===== config.mk =====
export PLATFORM = asap7
export DESIGN_NAME = uart_rx
export DESIGN_NICKNAME = d
export VERILOG_FILES = /design/src/rtl/uart_pkg.sv /design/src/rtl/uart_sync2.sv /design/src/rtl/uart_rx.sv
export SDC_FILE = /design/constraint.sdc
export NUM_CORES = 1
export LEC_CHECK = 0
export BUFFER_PORTS_ARGS = -buffer_cell BUFx2_ASAP7_75t_R
export CORE_ASPECT_RATIO = 1.1
export CORE_UTILIZATION = 28
export CORNER = BC
export DETAILED_ROUTE_END_ITERATION = 8
export GPL_TIMING_DRIVEN = 0
export PLACE_DENSITY = 0.47
export SLEW_MARGIN = 15
export SYNTH_ARGS = -nofsm -noshare
export SYNTH_HDL_FRONTEND = slang
export SYNTH_SLANG_ARGS = --single-unit
export TNS_END_PERCENT = 100

===== constraint.sdc =====
# times in ps, capacitances in fF
create_clock -name clk -period 460 [get_ports clk]
set_input_delay 23 -clock clk [delete_from_list [all_inputs] [get_ports clk]]
set_output_delay 23 -clock clk [all_outputs]
set_load 1 [all_outputs]

===== src/rtl/uart_pkg.sv =====
// rtl/uart_pkg.sv - shared UART receiver/transmitter types and baud timing helpers
package uart_pkg;

    localparam int DATA_BITS = 8;

    typedef enum logic [2:0] {
        IDLE,
        START,
        DATA,
        PARITY,
        STOP,
        BREAK
    } uart_rx_state_t;

    function automatic int baud_ticks(input int clk_freq, input int baud_rate);
        return clk_freq / baud_rate;
    endfunction

    function automatic int half_ticks(input int clk_freq, input int baud_rate);
        return baud_ticks(clk_freq, baud_rate) / 2;
    endfunction

endpackage


===== src/rtl/uart_sync2.sv =====
// rtl/uart_sync2.sv - two-flop synchronizer for an asynchronous input, resets to 1
module uart_sync2 (
    input  logic clk,
    input  logic rst,
    input  logic d,
    output logic q
);

    logic meta;

    always_ff @(posedge clk) begin
        if (rst) begin
            meta <= 1'b1;
            q    <= 1'b1;
        end else begin
            meta <= d;
            q    <= meta;
        end
    end

endmodule


===== src/rtl/uart_rx.sv =====
// rtl/uart_rx.sv - 8N1 UART receiver with valid/ready byte output; UART_RX_PARITY_EN adds a parity bit
module uart_rx
    import uart_pkg::*;
#(
    parameter int CLK_FREQ   = 50000000,
    parameter int BAUD_RATE  = 9600,
    parameter int PARITY_ODD = 0
) (
    input  logic                 clk,
    input  logic                 rst,
    input  logic                 rx,
    output logic [DATA_BITS-1:0] data_out,
    output logic                 data_valid,
    input  logic                 data_ready,
    output logic                 busy,
    output logic                 frame_err,
    output logic                 overrun_err,
    output logic                 parity_err
);

    localparam logic [15:0] BAUD_LAST = 16'(baud_ticks(CLK_FREQ, BAUD_RATE) - 1);
    localparam logic [15:0] HALF_LAST = 16'(half_ticks(CLK_FREQ, BAUD_RATE) - 1);

`ifdef UART_RX_PARITY_EN
    localparam uart_rx_state_t AFTER_DATA = PARITY;
`else
    localparam uart_rx_state_t AFTER_DATA = STOP;
`endif

    uart_rx_state_t state, state_next;
    logic                 rx_s;
    logic [15:0]          count;
    logic [2:0]           bit_idx;
    logic [DATA_BITS-1:0] shift_reg;
    logic                 half_hit, baud_hit, sample, par_bad;

    uart_sync2 u_sync (
        .clk (clk),
        .rst (rst),
        .d   (rx),
        .q   (rx_s)
    );

    assign half_hit = (count == HALF_LAST);
    assign baud_hit = (count == BAUD_LAST);
    assign busy     = (state != IDLE);

    always_ff @(posedge clk) begin
        if (rst) state <= IDLE;
        else     state <= state_next;
    end

    always_comb begin
        state_next = state;
        sample     = 1'b0;
        case (state)
            IDLE:   if (!rx_s) state_next = START;
            START:  if (half_hit) begin
                        sample     = 1'b1;
                        state_next = rx_s ? IDLE : DATA;
                    end
            DATA:   if (baud_hit) begin
                        sample = 1'b1;
                        if (bit_idx == 3'(DATA_BITS - 1)) state_next = AFTER_DATA;
                    end
`ifdef UART_RX_PARITY_EN
            PARITY: if (baud_hit) begin
                        sample     = 1'b1;
                        state_next = STOP;
                    end
`endif
            STOP:   if (baud_hit) begin
                        sample     = 1'b1;
                        state_next = rx_s ? IDLE : BREAK;
                    end
            BREAK:  if (rx_s) state_next = IDLE;
            default: state_next = IDLE;
        endcase
    end

    always_ff @(posedge clk) begin
        if (rst) begin
            count       <= '0;
            bit_idx     <= '0;
            shift_reg   <= '0;
            data_out    <= '0;
            data_valid  <= 1'b0;
            frame_err   <= 1'b0;
            overrun_err <= 1'b0;
        end else begin
            frame_err   <= 1'b0;
            overrun_err <= 1'b0;
            // Counter only runs while timing a bit; it restarts at every entry and sample point
            if (sample || state_next != state || state == IDLE || state == BREAK)
                count <= '0;
            else
                count <= count + 16'd1;
            if (data_valid && data_ready) data_valid <= 1'b0;
            if (state == START && state_next == DATA) bit_idx <= '0;
            if (state == DATA && sample) begin
                shift_reg <= {rx_s, shift_reg[DATA_BITS-1:1]};
                bit_idx   <= bit_idx + 3'd1;
            end
            // A byte accepted on the completion cycle frees the slot, so it is not an overrun
            if (state == STOP && sample) begin
                if (!rx_s) begin
                    frame_err <= 1'b1;
                end else if (!par_bad) begin
                    if (data_valid && !data_ready) begin
                        overrun_err <= 1'b1;
                    end else begin
                        data_out   <= shift_reg;
                        data_valid <= 1'b1;
                    end
                end
            end
        end
    end

`ifdef UART_RX_PARITY_EN
    always_ff @(posedge clk) begin
        if (rst) begin
            par_bad    <= 1'b0;
            parity_err <= 1'b0;
        end else begin
            parity_err <= (state == STOP) && sample && rx_s && par_bad;
            if (state == START)
                par_bad <= 1'b0;
            else if (state == PARITY && sample)
                par_bad <= (rx_s != ((^shift_reg) ^ (PARITY_ODD != 0)));
        end
    end
`else
    logic unused_parity_odd;
    assign unused_parity_odd = (PARITY_ODD != 0);
    assign par_bad           = 1'b0;
    assign parity_err        = 1'b0;
`endif

endmodule


==> out/results.tsv, run 1 <==
stage	metric	value	unit
timing	Max transition margin	0.780	
critical_path	crit path max-delay cell type	DFFHQNx1	
synth	yosys warns	1	
power_and_ir_drop	Leak Pwr	0.0204	uW
synth	synthesized area	29.8	um^2
floorplan	Rows	39	
critical_path	kind of critical path	reg -> reg	
routing	WL M3	239	um
floorplan	Initial Util	0.289	
synth	async set or reset register ratio after synthesis	0	
clocking	Clock transition at path regs	33	ps
timing	worst slew pin tran	70.4	ps
synth	sequential-to-total area share from yosys stat	0.421	
clocking	total CTS buffers	5	
global_routing	vias in the first global route	1817	
routing	initial DRC count	31	
cells_and_area	Area Growth Syn to Fin	13.6	%
timing	sum of negative setup slack	0	ps
synth	top cells by area, synth	DFFHQNx1, AOI221x1, NAND2x1, INVx1, OR3x1	
timing	Worst Skew	4.63	ps
cells_and_area	ANT cells	0	
timing	RSZ-0062 raised after global routing	false	
cells_and_area	final core occ	0.329	
floorplan	# IOs	17	
floorplan	die area	152	um^2
synth	Post-Synthesis Cells	220	
routing	final wirelength	501	um
synth	ys flop type	DFFHQNx1	
synth	Synth top area share	0.421	
clocking	CTS tree	built	
critical_path	Critical Path End Type	flip-flop	
routing	M4 wire len	27	um
power_and_ir_drop	PD cells	6610	mW/mm^2
routing	DRC Markers	0	
timing	Fmax	4100	MHz
critical_path	CP Data Required Time	490	ps
routing	Pre-antenna DRT Iters	3	
critical_path	crit-path cells	OR3x1 -> OR5x2 -> OR4x1 -> BUFx6f -> BUFx12f -> AO21x1 -> OAI21x1	
synth	synthesized area per cell	0.135	um^2
floorplan	DIE WIDTH	11.8	um
global_routing	first-pass GRT wire length	851	um
critical_path	Max FO, Critical Path	10	
routing	length of routed wiring on M2	225	um
placement	RD Place Congestion	0.506	
routing	Avg WL per Cell	1.56	um
timing	post-route minimum period	244	ps
synth	synthesized net count	224	
status	outcome	finished clean	
routing	Via density	5.81	
critical_path	crit-path leading delay family	simple AND/OR/NAND/NOR gates	
critical_path	CP max stage delay	55	ps
clocking	CTS root buffer	BUFx2	
clocking	H-tree levels	2	
cells_and_area	layout cell share with drive strength beyond 1	0.313	
global_routing	total congestion overflow	0	
synth	most common cell in the netlist	DFFHQNx1	
critical_path	CP bufs+invs	2	
placement	hpwl dp	360	um
timing	Final Hold Viols	0	
synth	library cells used by synthesis	29	
timing	Pins Over Slew Limit	0	
min_path	Hold WC Path Type	in -> reg	
synth	most common library cells after synthesis	DFFHQNx1, INVx1, NAND2x1, OR3x1, AND4x1	
clocking	# resized after CTS	0	
clocking	clock latency on the worst-skew pair	43	ps
synth	Synth area leader	DFFHQNx1	
cells_and_area	fillers	507	
global_routing	largest net degree at the start of global routing	15	
routing	vias	1865	
clocking	Longest Clk Path Bufs	2	
cells_and_area	flip-flop count of the largest register after layout	16	
power_and_ir_drop	maximum vdd ir drop	0.00161	V
cells_and_area	Nets	246	
placement	number of port buffers	14	
routing	number of antenna-violating nets in the routed design	0	
job	max_cap viols	0	
clocking	clk sinks	43	
synth	Synth Register Bits	43	
floorplan	Core ar.	103	um^2
critical_path	Startpoint Class	flip-flop	
timing	setup violators final	0	
critical_path	worst endpoint data arrival time	274	ps
timing	final period utilization	0.530	
global_routing	GRT Resource Usage Total	0.0436	
floorplan	die height	12.8	um
## worst paths after layout
| path | startpoint | end | slack, ps | cells after the start |
|---|---|---|---|---|
| min | data_ready | data_out[0]$_SDFFE_PP0P_ | 3 | 3 |
| max | count[0]$_SDFF_PP0_ | bit_idx[1]$_SDFFE_PP0P_ | 216 | 7 |
| max reg2reg | count[0]$_SDFF_PP0_ | bit_idx[1]$_SDFFE_PP0P_ | 216 | 7 |
| min reg2reg | u_sync.meta$_SDFF_PP1_ | u_sync.q$_SDFF_PP1_ | 34 | 1 |
## stage by stage
| stage | cell area (um^2) | hold WS, ps | setup slack [ps] | instances | power [uW] |
|---|---|---|---|---|---|
| 6_report | 33.8 | 3.44 | 216 | 321 | 223 |
| 5_1_grt | 33.8 | 0.0739 | 211 | 321 | 230 |
| 4_1_cts | 33.8 | 1.00 | 219 | 321 | 226 |
| 3_5_place_dp | 33.1 | 32.6 | 224 | 312 | 154 |
| 3_3_place_gp | 33.1 | 32.7 | 224 | 312 | 154 |
| 2_1_floorplan | 29.8 | 27.6 | 236 | 220 | 152 |
## cell type report
cell class	count	area, um^2	share of cell area
multi-input combinational	133	14.6	0.431
buffer	11	1.22	0.0362
tap	78	2.27	0.0673
sequential	43	12.5	0.371
clock inverter	2	0.190	0.00561
inverter	32	1.40	0.0414
tie	1	0.0437	0.00129
clock buffer	6	0.481	0.0142
timing repair buffer	15	1.09	0.0323
## logic make-up (layout without fill, tap and decap cells)
family,Yosys count,count (layout),share of synthesized area
AOI/OAI and AO/OA,34,34,0.160
and+or+nand+nor,94,94,0.303
xor gates and xnor gates,5,5,0.0269
other,1,1,0.00147
DFF,43,43,0.421
buffers and inverters,43,66,0.0881
## tightest hold or removal path, stage by stage
cell and delay [ps]:
BUFx2 11, OA21x2 14, AOI221x1 10
## power by group
part	total [uW]	switching (uW)	leakage (uW)	internal (uW)
clock	75.2	51.6	0.000451	23.6
sequential	141	0.731	0.00703	141
combinational	6.83	3.84	0.0129	2.98
## layer usage
layer  up-vias  part of all wire  global-route usage
M1         807                 -                   -
M2         994              0.45              0.0976
M4          14             0.054              0.0169
M6           0                 0                   0
M7           -                 0                   0
M5           0             0.016              0.0123
M3          50              0.48              0.0860
## cells in the final DEF (no fill, tap or decap), types with 5 or more instances in the layout
master	count
AND3x2	6
AOI221x1	9
BUFx2	26
INVx1	32
NOR2x1	10
OAI21x1	6
OR3x1	15
AND4x1	12
OR2x2	5
AND3x1	7
XOR2x2	5
DFFHQNx1	43
NAND2x1	19
OR4x1	9
OA211x2	10
## repair_timing
| item | 4_1_cts | 5_1_grt |
|---|---|---|
| endpoints found under the hold margin | 1 | 0 |
| setup buffers | 0 | 0 |
| hold buffers | 1 | 0 |
Note: power is estimated with default switching activity, not from simulation.
==> inputs of run 2 (changes only) <==
clock period = 230 ps   (was 460 ps; I/O delays follow)
==> out/results.tsv, run 2 (same netlist as run 1, synthesis figures left out) <==
stage	metric	value	unit
routing	vias	1904	
timing	Max transition margin	0.780	
clocking	total CTS buffers	5	
critical_path	Max FO, Critical Path	10	
cells_and_area	layout cell share with drive strength beyond 1	0.344	
cells_and_area	commonest non-fill, non-tap cells in the layout	DFFHQNx1, INVx1, BUFx2, NAND2x1, OR3x1	
critical_path	CP Data Required Time	260	ps
floorplan	Rows	39	
routing	Via density	5.80	
cells_and_area	Area Growth Syn to Fin	15.7	%
global_routing	first-pass GRT wire length	865	um
routing	initial DRC count	35	
clocking	CTS tree	built	
power_and_ir_drop	switching fraction of total power	0.252	
critical_path	kind of critical path	reg -> reg	
timing	post-route minimum period	225	ps
critical_path	crit path max-delay cell type	DFFHQNx2	
power_and_ir_drop	maximum vdd ir drop	0.00322	V
routing	DRC Markers	0	
timing	Pins Over Slew Limit	0	
power_and_ir_drop	Reg power frac	0.630	
critical_path	crit-path leading delay family	simple AND/OR/NAND/NOR gates	
timing	RSZ-0062 raised after global routing	true	
power_and_ir_drop	Clock Power Share	0.336	
cells_and_area	final core occ	0.335	
clocking	H-tree levels	2	
power_and_ir_drop	PD cells	13000	mW/mm^2
status	outcome	finished clean	
critical_path	crit-path cells	OR3x1 -> OR5x2 -> OR4x1 -> BUFx6f -> BUFx12f -> AO21x1 -> OAI21x1	
job	max_cap viols	0	
power_and_ir_drop	NetSw	113	uW
critical_path	CP max stage delay	47	ps
clocking	clock latency on the worst-skew pair	43	ps
critical_path	CP bufs+invs	2	
clocking	Longest Clk Path Bufs	2	
timing	final period utilization	0.979	
global_routing	vias in the first global route	1846	
timing	setup violators final	0	
global_routing	total congestion overflow	0	
timing	Worst Skew	4.77	ps
critical_path	Startpoint Class	flip-flop	
routing	final wirelength	509	um
clocking	Clock transition at path regs	33	ps
floorplan	die area	152	um^2
global_routing	GRT Resource Usage Total	0.0441	
power_and_ir_drop	Internal Power	335	uW
routing	Pre-antenna DRT Iters	3	
floorplan	Core ar.	103	um^2
timing	Final Hold Viols	0	
placement	number of port buffers	14	
routing	Avg WL per Cell	1.55	um
cells_and_area	Non-Filler Instances	328	
floorplan	# IOs	17	
placement	placed cells	312	
clocking	clk sinks	43	
floorplan	DIE WIDTH	11.8	um
global_routing	largest net degree at the start of global routing	15	
floorplan	Initial Util	0.289	
critical_path	register-to-register setup slack	5	ps
power_and_ir_drop	overall power	448	uW
cells_and_area	fillers	510	
min_path	Hold WC Path Type	in -> reg	
critical_path	Critical Path End Type	flip-flop	
timing	Fmax	4440	MHz
cells_and_area	ANT cells	0	
timing	worst slew pin tran	70.5	ps
power_and_ir_drop	Leak Pwr	0.0214	uW
clocking	CTS root buffer	BUFx2	
power_and_ir_drop	logic gate share of total power	0.034	
cells_and_area	flip-flop count of the largest register after layout	16	
cells_and_area	commonest non-fill, non-tap cell in the layout	DFFHQNx1	
floorplan	die height	12.8	um
critical_path	worst endpoint data arrival time	256	ps
routing	number of antenna-violating nets in the routed design	0	
placement	RD Place Congestion	0.506	
placement	hpwl dp	360	um
cells_and_area	Nets	253	
-- run 2: changes by cell type in the layout (fill, tap and decap cells not counted), sizes merged --
cell,change
BUF,+7
-- run 2: repair_timing --
item | CTS | global route
hold endpoints to repair | 2 | 0
setup endpoints to repair | 23 | 12
hold buffers | 3 | 0
pin swaps | 0 | 4
setup buffers | 3 | 2
gates resized for setup | 2 | 1
-- run 2: path summary, 6_finish.rpt --
path | from | end | cells past startpoint
max reg2reg | count[0]$_SDFF_PP0_ | bit_idx[1]$_SDFFE_PP0P_ | 7
max | count[0]$_SDFF_PP0_ | bit_idx[1]$_SDFFE_PP0P_ | 7
min reg2reg | u_sync.meta$_SDFF_PP1_ | u_sync.q$_SDFF_PP1_ | 1
min | data_ready | data_out[0]$_SDFFE_PP0P_ | 4
-- run 2: tightest hold or removal path, stage by stage --
cell and delay, ps:
BUFx2 10, BUFx2 12, OA21x2 15, AOI221x1 10
-- run 2: area by class of cell --
cell class                 instances  area (um^2)  area share
timing repair buffer              22         1.68      0.0487
tap                               78         2.27      0.0660
clock inverter                     2        0.190     0.00550
tie                                1       0.0437     0.00127
clock buffer                       6        0.481      0.0140
multi-input combinational        133         14.6       0.423
inverter                          32         1.40      0.0406
sequential                        43         12.6       0.365
buffer                            11         1.22      0.0356
-- run 2: metrics by stage --
step / setup slack, ps / cell area (um^2) / TNS (ps) / hold slack, ps
after CTS: 1.13 / 34.2 / 0 / 1.16
final: 4.75 / 34.4 / 0 / 3.50
after global placement: -6.34 / 33.1 / -74.3 / 27.9
after floorplan: 6.18 / 29.8 / 0 / 16.1
after detailed placement: -6.47 / 33.1 / -48.6 / 27.9
after global routing: -0.235 / 34.4 / -0.388 / 0.760
-- run 2: metal layers --
layer,up-vias,GRT usage,wire (um)
M3,49,0.0879,243
M2,1020,0.0983,231
M4,14,0.0169,24
M1,821,-,-
M6,0,0,0
M7,-,0,0
M5,0,0.0123,9
-- run 2: power groups by stage --
stage | registers, uW | clock network (uW) | logic, uW
2_1_floorplan | 294 | 0 | 10.7
3_3_place_gp | 294 | 0 | 13.5
3_5_place_dp | 294 | 0 | 13.5
4_1_cts | 282 | 156 | 15.3
5_1_grt | 283 | 163 | 16.4
6_report | 282 | 151 | 15.4
==> inputs of run 3 (changes only) <==
REMOVE_ABC_BUFFERS = 1   (was unset)
==> out/results.tsv, run 3 (same netlist as run 1, synthesis figures left out) <==
stage	metric	value	unit
cells_and_area	ANT cells	0	
timing	final period utilization	0.981	
timing	RSZ-0062 raised after global routing	true	
timing	setup violators final	0	
critical_path	crit-path most repeated cell	OR4x1	
power_and_ir_drop	Internal Power	334	uW
cells_and_area	Design Area, Final	33.6	um^2
floorplan	Initial Util	0.289	
critical_path	CP Data Required Time	263	ps
timing	worst slew pin tran	72.8	ps
routing	Avg WL per Cell	1.53	um
routing	Via density	5.98	
routing	initial DRC count	54	
clocking	clock latency on the worst-skew pair	42	ps
placement	RD Place Congestion	0.504	
critical_path	CP bufs+invs	1	
job	max_cap viols	0	
routing	vias	1907	
power_and_ir_drop	maximum vdd ir drop	0.00293	V
status	outcome	finished clean	
timing	Max transition margin	0.773	
floorplan	DIE WIDTH	11.8	um
clocking	Clock transition at path regs	31	ps
placement	hpwl dp	333	um
cells_and_area	commonest non-fill, non-tap cell in the layout	DFFHQNx1	
timing	Worst Skew	4.20	ps
cells_and_area	fillers	492	
floorplan	# IOs	17	
cells_and_area	commonest non-fill, non-tap cells in the layout	DFFHQNx1, INVx1, BUFx2, NAND2x1, OR3x1	
cells_and_area	Nets	244	
routing	number of antenna-violating nets in the routed design	0	
floorplan	Rows	39	
critical_path	crit-path cells	BUFx3 -> OR4x1 -> OR4x2 -> OR4x1 -> XOR2x2 -> AND3x2	
critical_path	Max FO, Critical Path	5	
power_and_ir_drop	overall power	445	uW
placement	number of port buffers	15	
routing	Pre-antenna DRT Iters	2	
critical_path	Startpoint Class	flip-flop	
power_and_ir_drop	logic gate share of total power	0.033	
critical_path	crit-path leading delay family	simple AND/OR/NAND/NOR gates	
clocking	CTS tree	built	
floorplan	die area	152	um^2
clocking	CTS root buffer	BUFx2	
clocking	Longest Clk Path Bufs	2	
critical_path	worst reg-to-reg path cell count	6	
power_and_ir_drop	PD cells	13300	mW/mm^2
floorplan	die height	12.8	um
critical_path	crit path max-delay cell type	DFFHQNx2	
power_and_ir_drop	Leak Pwr	0.0198	uW
global_routing	vias in the first global route	1793	
global_routing	largest net degree at the start of global routing	18	
routing	DRC Markers	0	
clocking	H-tree levels	2	
global_routing	first-pass GRT wire length	813	um
power_and_ir_drop	Clock Power Share	0.333	
global_routing	GRT Resource Usage Total	0.0412	
global_routing	total congestion overflow	0	
routing	final wirelength	487	um
power_and_ir_drop	Reg power frac	0.634	
cells_and_area	Area Growth Syn to Fin	12.7	%
critical_path	CP max stage delay	46	ps
power_and_ir_drop	NetSw	111	uW
clocking	clk sinks	43	
timing	post-route minimum period	226	ps
floorplan	Core ar.	103	um^2
timing	Fmax	4430	MHz
placement	placed cell area	31.9	um^2
min_path	hold path cells	4	
clocking	total CTS buffers	5	
critical_path	kind of critical path	reg -> reg	
critical_path	worst endpoint data arrival time	259	ps
min_path	Hold WC Path Type	in -> reg	
timing	Pins Over Slew Limit	0	
power_and_ir_drop	switching fraction of total power	0.248	
critical_path	Critical Path End Type	flip-flop	
cells_and_area	layout cell share with drive strength beyond 1	0.332	
timing	Final Hold Viols	0	
critical_path	critical path depth	6	
cells_and_area	flip-flop count of the largest register after layout	16	
run 3: worst register-to-register path: cells and delay by family, from the launching register on:
family | cells | stage delay (ps)
flops | 1 | 46
buf+inv | 1 | 19
simple gates | 4 | 127
xor+xnor | 1 | 25
run 3: power by group through the flow:
stage / Clock [uW] / Sequential [uW] / Combinational, uW
floorplan: 0 / 294 / 7.11
global route: 160 / 283 / 15.4
CTS: 152 / 282 / 14.6
global placement: 0 / 294 / 12.0
detailed placement: 0 / 294 / 11.9
finish: 148 / 282 / 14.5
run 3: worst paths after layout:
| path | end | slack (ps) | from |
|---|---|---|---|
| max | count[15]$_SDFF_PP0_ | 4 | count[0]$_SDFF_PP0_ |
| min | u_sync.meta$_SDFF_PP1_ | 5 | rx |
| max reg2reg | count[15]$_SDFF_PP0_ | 4 | count[0]$_SDFF_PP0_ |
| min reg2reg | u_sync.q$_SDFF_PP1_ | 33 | u_sync.meta$_SDFF_PP1_ |
run 3: routing by layer:
metal  global-route usage  wire [um]  part of all wire  up-vias
M2                 0.0904        212              0.44     1033
M3                 0.0812        234              0.48       60
M4                 0.0164         28             0.057       11
M6                      0          0                 0        0
M7                      0          0                 0        -
M1                      -          -                 -      803
M5                 0.0136         11             0.023        0
run 3: cell type report:
cell class / instances / area (um^2) / area share
clock inverter: 2 / 0.190 / 0.00565
tap: 78 / 2.27 / 0.0678
sequential: 43 / 12.6 / 0.374
clock buffer: 6 / 0.481 / 0.0143
timing repair buffer: 24 / 1.94 / 0.0578
tie: 1 / 0.0437 / 0.00130
inverter: 32 / 1.40 / 0.0417
multi-input combinational: 133 / 14.7 / 0.437
run 3: stage by stage:
| step | utilization | hold slack [ps] | TNS [ps] | cells | setup WS (ps) |
|---|---|---|---|---|---|
| final | 0.326 | 4.80 | 0 | 319 | 4.37 |
| after global routing | 0.326 | 3.34 | -0.718 | 319 | -0.718 |
| after CTS | 0.325 | 3.27 | 0 | 319 | 1.59 |
| after detailed placement | 0.310 | 27.9 | -653 | 302 | -27.4 |
| after global placement | 0.310 | 27.7 | -690 | 302 | -29.9 |
| after floorplan | - | 8.18 | -111 | 209 | -11.1 |
run 3: repair_timing:
action,CTS,global route
setup endpoints to repair,37,3
resized for setup,3,3
pin swaps,2,3
endpoints found under the hold margin,9,0
hold buffers,4,0
setup buffers,5,0
